File: config.mk
export PLATFORM = ihp-sg13g2
export DESIGN_NAME = dmem_arb
export DESIGN_NICKNAME = d
export VERILOG_FILES = /design/src/rtl/dmem_arb_pkg.sv /design/src/rtl/dmem_arb.sv
export SDC_FILE = /design/constraint.sdc
export NUM_CORES = 1
export LEC_CHECK = 0
export ABC_AREA = 1
export BUFFER_PORTS_ARGS = -buffer_cell sg13g2_buf_2
export CAP_MARGIN = 40
export CORE_MARGIN = 20
export CORE_UTILIZATION = 51
export CTS_BUF_LIST = sg13g2_buf_4 sg13g2_buf_8
export DETAILED_ROUTE_END_ITERATION = 8
export GPL_TIMING_DRIVEN = 1
export PLACE_DENSITY = 0.94
export SLEW_MARGIN = 40
export SYNTH_ARGS = -nofsm -noshare
export SYNTH_HDL_FRONTEND = slang
export SYNTH_SLANG_ARGS = --single-unit
export TNS_END_PERCENT = 50
File: constraint.sdc
create_clock -name iw_clk -period 3.7 [get_ports iw_clk]
set_input_delay 0.185 -clock iw_clk [delete_from_list [all_inputs] [get_ports iw_clk]]
set_output_delay 0.185 -clock iw_clk [all_outputs]
set_load 0.05 [all_outputs]
File: src/rtl/dmem_arb_pkg.sv
// dmem_arb_pkg
//   Shared definitions for the data-memory port-0 arbiter: address/data
//   widths, arbiter state encodings and read-response owner codes.
package dmem_arb_pkg;

   localparam int HBIT_ADDR = 15;
   localparam int HBIT_DATA = 15;
   localparam int SIZE_ADDR = HBIT_ADDR + 1;
   localparam int SIZE_DATA = HBIT_DATA + 1;

   typedef enum logic [1:0] {
      S_CORE  = 2'd0,
      S_BURST = 2'd1,
      S_YIELD = 2'd2
   } arb_state_t;

   // Owner of an in-flight read.
   localparam logic OWN_CORE = 1'b0;
   localparam logic OWN_DMA  = 1'b1;

endpackage

File: src/rtl/dmem_arb.sv
// dmem_arb
//   Shares data-memory port 0 between the pipeline (MA/MO stages, "core")
//   and a DMA/loader requester. The core has priority; a starvation counter
//   force-grants the DMA after STARVE_MAX denied cycles, and a locked burst
//   gives the DMA up to BURST_MAX consecutive grants followed by one yield
//   cycle for the core. Read responses are steered back to the requester
//   that issued them, one cycle after the grant.
//
// Ports
//   iw_clk, iw_rst                 clock, async active-high reset
//   iw_core_req/we/addr/wdata      core access request
//   ow_core_gnt                    core access issued this cycle (comb)
//   ow_core_stall                  core requesting but not granted
//   ow_core_rvalid/rdata           core read response
//   iw_dma_req/we/addr/wdata/lock  DMA access request, lock = burst request
//   ow_dma_gnt/rvalid/rdata        DMA grant and read response
//   ow_mem_we/addr/wdata           memory port 0 command
//   iw_mem_rdata                   memory read data (one cycle after address)
//   ow_dbg_state                   current arbiter state
//
// Handshake: a requester holds req/we/addr/wdata stable until the cycle its
// gnt is 1; that cycle the access is issued. Keeping req high after a grant
// is a new access. rvalid is a one-cycle pulse with no back-pressure.
module dmem_arb
   import dmem_arb_pkg::*;
#(
   parameter int STARVE_MAX = 4,
   parameter int BURST_MAX  = 8
) (
   input  logic                 iw_clk,
   input  logic                 iw_rst,
   input  logic                 iw_core_req,
   input  logic                 iw_core_we,
   input  logic [HBIT_ADDR:0]   iw_core_addr,
   input  logic [HBIT_DATA:0]   iw_core_wdata,
   output logic                 ow_core_gnt,
   output logic                 ow_core_stall,
   output logic                 ow_core_rvalid,
   output logic [HBIT_DATA:0]   ow_core_rdata,
   input  logic                 iw_dma_req,
   input  logic                 iw_dma_we,
   input  logic [HBIT_ADDR:0]   iw_dma_addr,
   input  logic [HBIT_DATA:0]   iw_dma_wdata,
   input  logic                 iw_dma_lock,
   output logic                 ow_dma_gnt,
   output logic                 ow_dma_rvalid,
   output logic [HBIT_DATA:0]   ow_dma_rdata,
   output logic                 ow_mem_we,
   output logic [HBIT_ADDR:0]   ow_mem_addr,
   output logic [HBIT_DATA:0]   ow_mem_wdata,
   input  logic [HBIT_DATA:0]   iw_mem_rdata,
   output logic [1:0]           ow_dbg_state
);

   localparam int SW = $clog2(STARVE_MAX + 1);
   localparam int BW = $clog2(BURST_MAX + 1);
   localparam logic [SW-1:0] STARVE_LIM = SW'(STARVE_MAX);
   localparam logic [BW-1:0] BURST_LIM  = BW'(BURST_MAX);

   arb_state_t           r_state;
   logic [SW-1:0]        r_starve;
   logic [BW-1:0]        r_burst;
   logic                 r_rd_valid;
   logic                 r_rd_owner;
   logic [HBIT_ADDR:0]   r_addr;
   logic [HBIT_DATA:0]   r_wdata;

   logic                 w_core_gnt;
   logic                 w_dma_gnt;

   // Grant decision. Reset gates everything so no access leaks out while
   // iw_rst is high.
   always_comb begin
      w_core_gnt = 1'b0;
      w_dma_gnt  = 1'b0;
      if (!iw_rst) begin
         case (r_state)
            S_CORE: begin
               if (iw_dma_req && (r_starve == STARVE_LIM)) w_dma_gnt  = 1'b1;
               else if (iw_core_req)                       w_core_gnt = 1'b1;
               else if (iw_dma_req)                        w_dma_gnt  = 1'b1;
            end
            S_BURST: begin
               // Once the DMA drops req or lock the burst ends; only the
               // core may be served in that cycle.
               if (iw_dma_req && iw_dma_lock && (r_burst < BURST_LIM)) w_dma_gnt  = 1'b1;
               else if (iw_core_req)                                   w_core_gnt = 1'b1;
            end
            S_YIELD: begin
               if (iw_core_req)     w_core_gnt = 1'b1;
               else if (iw_dma_req) w_dma_gnt  = 1'b1;
            end
            default: ;
         endcase
      end
   end

   assign ow_core_gnt   = w_core_gnt;
   assign ow_dma_gnt    = w_dma_gnt;
   assign ow_core_stall = iw_core_req && !w_core_gnt && !iw_rst;

   // Memory command mux; addr/wdata hold their last issued value when idle.
   assign ow_mem_we    = (w_core_gnt && iw_core_we) || (w_dma_gnt && iw_dma_we);
   assign ow_mem_addr  = w_core_gnt ? iw_core_addr  : (w_dma_gnt ? iw_dma_addr  : r_addr);
   assign ow_mem_wdata = w_core_gnt ? iw_core_wdata : (w_dma_gnt ? iw_dma_wdata : r_wdata);

   assign ow_core_rvalid = r_rd_valid && (r_rd_owner == OWN_CORE);
   assign ow_dma_rvalid  = r_rd_valid && (r_rd_owner == OWN_DMA);
   assign ow_core_rdata  = ow_core_rvalid ? iw_mem_rdata : '0;
   assign ow_dma_rdata   = ow_dma_rvalid  ? iw_mem_rdata : '0;

   assign ow_dbg_state = r_state;

   always_ff @(posedge iw_clk or posedge iw_rst) begin
      if (iw_rst) begin
         r_state    <= S_CORE;
         r_starve   <= '0;
         r_burst    <= '0;
         r_rd_valid <= 1'b0;
         r_rd_owner <= OWN_CORE;
         r_addr     <= '0;
         r_wdata    <= '0;
      end else begin
         if (w_core_gnt || w_dma_gnt) begin
            r_addr  <= ow_mem_addr;
            r_wdata <= ow_mem_wdata;
         end

         r_rd_valid <= (w_core_gnt && !iw_core_we) || (w_dma_gnt && !iw_dma_we);
         r_rd_owner <= w_dma_gnt ? OWN_DMA : OWN_CORE;

         if (iw_dma_req && !w_dma_gnt) begin
            if (r_starve != STARVE_LIM) r_starve <= r_starve + SW'(1);
         end else begin
            r_starve <= '0;
         end

         case (r_state)
            S_CORE: begin
               if (w_dma_gnt && iw_dma_lock) begin
                  // A one-grant burst is already complete on entry.
                  if (BURST_MAX == 1) begin
                     r_state <= S_YIELD;
                  end else begin
                     r_state <= S_BURST;
                     r_burst <= BW'(1);
                  end
               end
            end
            S_BURST: begin
               if (w_dma_gnt && ((r_burst + BW'(1)) != BURST_LIM)) begin
                  r_burst <= r_burst + BW'(1);
               end else begin
                  r_state <= S_YIELD;
                  r_burst <= '0;
               end
            end
            S_YIELD: r_state <= S_CORE;
            default: r_state <= S_CORE;
         endcase
      end
   end

endmodule

; ---- After elaboration in Yosys (flattened, before gate mapping)
; Index checks and enable logic that the tools add are counted.
[totals]
word_cells = 71
regBits = 43
inputBits = 87
out_inout_bits = 72
[op_classes]
reduce_logical = 26
n_eq_ne = 8
n_addsub = 2
n_bitwise = 1
n_lt_le_gt_ge = 1
mux = 26
[ops]
columns = cell, n
row1 = $mux 16, 6
row2 = $logic_and 1x1->1, 14
row3 = $mux 1, 10
row4 = $mux 4, 2
row5 = $pmux 4 s2, 1
row6 = $mux 3, 2
row7 = $pmux 1 s3, 2
row8 = $logic_not 1->1, 5
row9 = $add 4x1->4 const B, 1
row10 = $lt 4x4->1 const B, 1
row11 = $mux 2, 2
row12 = $ne 2x2->1 const B, 2
row13 = $ne 4x4->1 const B, 1
row14 = $pmux 2 s2, 1
row15 = $reduce_and 2->1, 2
row16 = $add 3x1->3 const B, 1
row17 = $eq 3x3->1 const B, 1
row18 = $logic_or 1x1->1, 3
row19 = $ne 3x3->1 const B, 1
row20 = $eq 2x1->1 const B, 1
row21 = $eq 2x2->1 const B, 1
row22 = $logic_not 2->1, 1
row23 = $ne 2x1->1 const B, 1
row24 = $reduce_bool 2->1, 1
row25 = $not 1->1, 1

; ---- Logic depth before layout (Yosys ltp)
; Gate-level depths: netlist (run 1).
[logic_depth]
ltp_word = 8
ltp_mapped = 9

; ---- Worst setup path before layout (run 1)
; No wires, ideal clock.
[synth_timing]
path_type = in2out
from = input iw_rst
to = output ow_mem_we
stages = 4
n_path_buf = 1
t_arrival_ps = 1630
required_ps = 3515
path_slack_ps = 1885
path_cell_list = inv_1 nand2_2 buf_4 o21ai_1
[synth_via]
elab_chain_cells = 3
elab_cells_between_ends = 5
cone_classes = 2 x mux / 3 x reduce/logical
[synth_lines]
columns = element, line
row1 = from (decl), dmem_arb.sv:31  ; input logic iw_rst,
row2 = $mux 1, dmem_arb.sv:76  ; if (!iw_rst) begin
row3 = $logic_and 1x1->1, dmem_arb.sv:103  ; assign ow_mem_we = (w_core_gnt && iw_core_we) || (w_dma_gnt && iw_dma_we);
row4 = $logic_or 1x1->1 (*), dmem_arb.sv:103
row5 = to (decl), dmem_arb.sv:48  ; output logic ow_mem_we,
; Every way passes the cells marked *; elsewhere a longest branch is shown, timed or not.

; ---- Final worst setup path (run 1)
[layout_timing]
from = register r_state[0], in the netlist ow_dbg_state[0]
to = output ow_mem_addr[13]
[layout_via]
elab_chain_cells = 5
elab_cells_between_ends = 9
cone_classes = 2 x eq/ne / 6 x mux / 1 x reduce/logical
[layout_lines]
columns = element, line
row1 = from (decl), dmem_arb.sv:60  ; arb_state_t r_state;
row2 = from (signal assigned), dmem_arb.sv:116  ; r_state <= S_CORE;
row3 = from (signal assigned), dmem_arb.sv:143  ; r_state <= S_YIELD;
row4 = from (signal assigned), dmem_arb.sv:145  ; r_state <= S_BURST;
row5 = $eq 2x2->1 (tied with other cells), dmem_arb.sv:77  ; case (r_state)
row6 = $pmux 1 s3, dmem_arb.sv:77
row7 = $mux 1, dmem_arb.sv:76
row8 = $mux 16, dmem_arb.sv:104  ; assign ow_mem_addr = w_core_gnt ? iw_core_addr : (w_dma_gnt ? iw_dma_addr : r_addr);
row9 = $mux 16 (*), dmem_arb.sv:104
row10 = to (decl), dmem_arb.sv:49  ; output logic [HBIT_ADDR:0] ow_mem_addr,
; Marks and branches as above.

==> metrics.cfg, run 1 <==
[power]
leakage_uw = 0.193
peakVddDrop_mv = 3.83
power_density_nw_per_um2 = 206

[clock_tree]
clock_latency_ns = 0.22
cts_tree = built
clock_path_buffers = 2
cts_setup_buffers = 0
postCtsHoldBufs = 0
ctsResizeCount = 0
clock-root-buffer = buf_4
htree_num_levels = 3
numCtsBuffers = 9
clk_pin_slew_ns = 0.05
cts.sinks = 42

[grt]
track_usage_pct = 8.90
grt_pass1_vias = 2660
grt_max_degree = 9
grt_pass1_wl_um = 17600
grt-ovfl-total = 0
antenna_found_initial = 0

[timing]
setup_viol = 0
finClkSkew_ns = 0.00694
finalMaxSlewViolations = 0
maxSlewHeadroom_pct = 85.5
worst_slew_pin_slew_ns = 0.365
final_hold_viol_count = 0
grt_setup_unrepaired = no
drv_fanout = 0
tns_ns = 0
fmax_mhz = 493
layout_min_cycle_time_ns = 2.03
fin_crit_sh_pct = 54.9

[floorplanning]
dieHeight_um = 134
core_area_um2 = 8490
die-area_um2 = 18000
chipWidth_um = 134
taps = 0
pin_count = 159
rows = 24
start_util_pct = 53.2

[yosys]
synth_commonest_cells = 102 x nand3_1, 78 x nand2_1, 42 x dfrbpq_1
synth_cell_types = 21
synth_cells = 326
synth-seq-cells = 42
synth_fp_nets = 413
synth_area_um2 = 4510
synth.yosys.seq_area_share_pct = 45.6
synth_top_area_share_pct = 45.6
yosysTopAreaCell = dfrbpq_1
synth_ff_type = dfrbpq_1
synth_area_leaders = dfrbpq_1 46%, nand3_1 20%, nand2_1 13%, nor2_1 5.8%, buf_8 3.7%
ys_warn_count = 1
synth_most_common_cell = nand3_1
syn_area_per_cell_um2 = 13.8

[setup_path]
cp_data_required_time_ns = 3.51
crit_chain = nor3_1, nand2_2, nand3_1, buf_1, buf_1, buf_1, nand3_1, nand3_1, buf_2
critPathMaxStageDelay_ns = 0.23
crit_fanout = 8
path_delay_family = buffers and inverters
endpoint_kind = output port
arrival_ns = 1.84
crit_path_start_kind = flop
critical_path_class = reg -> out
slowest_stage = dfrbpq_1
cp_num_buf_inv = 4

[hold_path]
hp-class = in -> reg

[layout]
insertedDiodeCount = 0
drive_gt1_share_pct = 34.8
multi_input_area_um2 = 2020
area_growth_pct = 33.6
fill_cells = 425
seq_area_um2 = 2060
nets = 594
finish.utilization_pct = 71.0

[route]
drtPass1Iterations = 4
drcViolationCount = 0
viasPerCell = 5.35
vias = 2734
drtIter0Drc = 157
ant_nets = 0
routedWlPerCell_um = 23.9
drt-total-wl_um = 12200

[placement]
io_buffers = 158
dpl.hpwl_um = 10500
gp_congestion = 0.614

[outcome]
status = finished, final reports clean

[job]
drv_cap = 0

## sequential cells by signal, summed over array words and instances (netlist names)
name / flops
ow_dbg_state: 2
r_wdata: 16
r_burst: 3
r_addr: 16
r_starve: 3
r_rd_valid: 1
r_rd_owner: 1
## logic make-up (layout without fill, tap and decap cells)
group | Yosys count | in the layout | share of synthesized area (%)
and+or+nand+nor | 232 | 232 | 42.4
buffers and inverters | 43 | 228 | 9.69
DFF | 42 | 42 | 45.6
AOI/OAI and AO/OA | 6 | 6 | 1.33
xor gates and xnor gates | 3 | 3 | 0.965
## metal layers
metal / up-vias / track usage (%) / routed length (um)
Metal5: - / 0 / 0
Metal4: 0 / 0 / 199
Metal3: 46 / 15.8 / 6190
Metal2: 1228 / 20.3 / 5810
Metal1: 1460 / - / -
## placed cells by master, fill, tap and decap left out, types with 2 or more instances in the layout
cell        n
xnor2_1     2
nand3_1   102
nand2_2     4
a21oi_1     2
buf_1      28
o21ai_1     3
nor2_1     36
nor2b_1     4
buf_2     158
dfrbpq_1   42
inv_1      30
buf_4       9
nand2_1    78
nor2_2      2
nor3_1      4
inv_2       2
## power by group
| group | internal [uW] | switching, uW |
|---|---|---|
| registers | 697 | 15.5 |
| clock network | 94.3 | 102 |
| logic | 106 | 227 |
## worst paths after layout
| kind | endpoint | depth (start not counted) | start | slack (ns) |
|---|---|---|---|---|
| max | ow_mem_addr[13] | 9 | ow_dbg_state[0] | 1.67 |
| min | r_rd_valid | 2 | iw_core_we | 0.13 |
| max reg2reg | r_addr[15] | 8 | ow_dbg_state[0] | 2.12 |
| min reg2reg | r_starve[0] | 1 | r_starve[0] | 0.31 |
| max in group asynchronous | r_addr[10] | 5 | iw_rst | 2.65 |
| min in group asynchronous | r_starve[2] | 2 | iw_rst | 0.31 |
## through the flow
step,hold slack [ns],worst slack [ns],area [um2],cells,power [uW]
after floorplan,0.266,1.88,4510,326,946
after global placement,0.288,1.96,5870,496,1050
after detailed placement,0.295,1.88,5870,496,1050
after CTS,0.126,1.66,6030,511,1250
after global routing,0.122,1.51,6030,511,1290
final,0.132,1.67,6030,511,1240
## worst reg2reg max path, delay by kind of cell (launching register included)
family / cells / stage delay, ns
AND/OR/NAND/NOR: 5 / 0.64
flip-flops: 1 / 0.23
buffers and inverters: 3 / 0.57
## final cells by class
class                           count  share of cell area, %
Multi-Input combinational cell    241                   33.5
Clock buffer                        9                   2.17
Clock inverter                      6                  0.541
Timing Repair Buffer              186                   27.1
Inverter                           27                   2.59
Sequential cell                    42                   34.1
Note: power is estimated with default switching activity, not from simulation.
==> run 2, diff against run 1 <==
CORE_UTILIZATION = 43   (was 51)
PLACE_DENSITY = 0.84   (was 0.94)
clock period = 1.8 ns   (was 3.7 ns; I/O delays follow)
==> run 2 against run 1 <==
  * Sequential cell count did not move
  * Wire length up 0.83%
  * Global-route usage is 0.82 points lower
  * Die area up 13%
  * Cell count up 1.2%
  * Critical path type unchanged
==> metrics.cfg, run 2 (same netlist as run 1, synthesis figures left out) <==
[outcome]
status = finished, final reports clean

[timing]
holdWs_ns = 0.0583  ; -0.0732 ns
finClkSkew_ns = 0.00421  ; -0.00273 ns
worst_slew_pin_slew_ns = 0.220  ; -0.145 ns
final_hold_viol_count = 0  ; unchanged
drv_fanout = 0  ; unchanged
layout_min_cycle_time_ns = 1.68
fin_crit_sh_pct = 93.3
tns_ns = 0  ; unchanged
finalMaxSlewViolations = 0  ; unchanged
maxSlewHeadroom_pct = 91.2  ; +5.8 points
fmax_mhz = 595
setup_viol = 0  ; unchanged

[layout]
insertedDiodeCount = 0  ; unchanged
finish.utilization_pct = 60.7  ; -10 points
final_common_cell = buf_2
layout_common_cells = 162 x buf_2, 102 x nand3_1, 78 x nand2_1
reg.largest.list = r_addr: 16 flops, r_wdata: 16 flops
drive_gt1_share_pct = 35.4  ; +0.56 points
nets = 600  ; +1.0%
area_growth_pct = 35.1
layoutNonFillerInstCount = 517  ; +1.2%
fill_cells = 549  ; +29%

[grt]
track_usage_pct = 8.09  ; -0.82 points
grt-ovfl-total = 0  ; unchanged
antenna_found_initial = 0  ; unchanged
grt_max_degree = 9  ; unchanged
grt_pass1_vias = 2832  ; +6.5%
grt_pass1_wl_um = 18200  ; +3.0%

[setup_path]
regToRegEndpoint = r_addr[13]
r2r_cells = 8  ; unchanged
critical_path_class = reg -> out
crit_fanout = 8  ; unchanged
arrival_ns = 1.59  ; -0.25 ns
r2r_start = ow_dbg_state[0]
cp_data_required_time_ns = 1.71  ; -1.80 ns
r2r_slack_ns = 0.47  ; -1.65 ns
endpoint_kind = output port
crit_path_start_kind = flop

[route]
wl_metal4_um = 314  ; +58%
drt-total-wl_um = 12300  ; +0.83%
routed-wl-metal3_um = 6240  ; +0.78%
viasPerCell = 5.36  ; +0.21%
vias = 2772  ; +1.4%
drtIter0Drc = 127  ; -19%
drtPass1Iterations = 4  ; unchanged
ant_nets = 0  ; unchanged
wl_metal2_um = 5750  ; -1.1%
drcViolationCount = 0  ; unchanged
routedWlPerCell_um = 23.8  ; -0.34%

[floorplanning]
rows = 26  ; +8.3%
chipWidth_um = 142  ; +6.2%
start_util_pct = 44.9  ; -8.2 points
core_area_um2 = 10000  ; +18%
die-area_um2 = 20300  ; +13%
pin_count = 159  ; unchanged
taps = 0  ; unchanged
dieHeight_um = 142  ; +6.2%

[clock_tree]
clock_path_buffers = 2  ; unchanged
htree_num_levels = 3  ; unchanged
cts_tree = built
cts.sinks = 42  ; unchanged
clk_pin_slew_ns = 0.04  ; about the same
clock_latency_ns = 0.22  ; about the same
numCtsBuffers = 9  ; unchanged
clock-root-buffer = buf_4

[placement]
dpl.hpwl_um = 10400  ; -0.96%
post-place-cells = 498  ; +0.40%
gp_congestion = 0.616  ; +0.42%
io_buffers = 158  ; unchanged

[hold_path]
hp-start = iw_dma_lock
hp-class = in -> reg
worstHoldEndpoint = ow_dbg_state[0]
worstHoldPathCells = 3  ; +1

[power]
peakVddDrop_mv = 5.05  ; +32%
leakage_uw = 0.288  ; +49%
fin_total_pwr_uw = 2550  ; +110%
power_density_nw_per_um2 = 419  ; +100%

[job]
drv_cap = 0  ; unchanged

[run 2: area by class of cell]
type / instances / area [um2] / area share (%)
sequential: 42 / 2060 / 33.7
multi-input combinational: 241 / 2020 / 33.1
timing repair buffer: 192 / 1700 / 27.9
inverter: 27 / 156 / 2.56
clock buffer: 9 / 131 / 2.14
clock inverter: 6 / 32.7 / 0.535
[run 2: worst max-delay path by stage]
stage	from	to	slack, ns	depth (start not counted)
after floorplan	iw_rst	ow_mem_we	0.17	4
after global placement	ow_dbg_state[0]	ow_mem_wdata[11]	0.39	9
after detailed placement	ow_dbg_state[0]	ow_mem_wdata[10]	0.31	9
after CTS	ow_dbg_state[0]	ow_mem_wdata[10]	0.05	9
after global routing	ow_dbg_state[1]	ow_mem_addr[12]	-0.02	11
final	ow_dbg_state[0]	ow_mem_addr[13]	0.12	9
[run 2: timing repair]
item | CTS | global route
hold buffers | 0 | 1
setup endpoints to repair | 0 | 16
endpoints found under the hold margin | 0 | 1
resized for setup | 0 | 3
setup buffers | 0 | 3
[run 2: critical path, cell delays in order, from the launching register on]
cell	delay (ns)
dfrbpq_1	0.22
nor3_1	0.15
nand2_2	0.12
nand3_1	0.10
buf_1	0.13
buf_2	0.14
buf_2	0.15
nand3_1	0.14
nand3_1	0.06
buf_2	0.15
[run 2: report_power, final]
| part | switching (uW) | total (uW) | internal (uW) |
|---|---|---|---|
| clock network | 203 | 397 | 193 |
| logic | 467 | 690 | 223 |
| registers | 32.8 | 1470 | 1430 |
| total | 703 | 2550 | 1850 |
[run 2: routing by layer]
layer / track usage (%) / up-vias / share of wire, %
Metal3: 14.7 / 56 / 51
Metal2: 18.0 / 1241 / 47
Metal5: 0 / - / 0
Metal4: 0 / 0 / 2.6
Metal1: - / 1475 / -
[run 2: per-stage QoR]
stage	cell area (um2)	worst slack [ns]
floorplan	4510	0.175
global placement	5890	0.388
detailed placement	5890	0.309
CTS	6050	0.0480
global route	6100	-0.0171
finish	6100	0.120
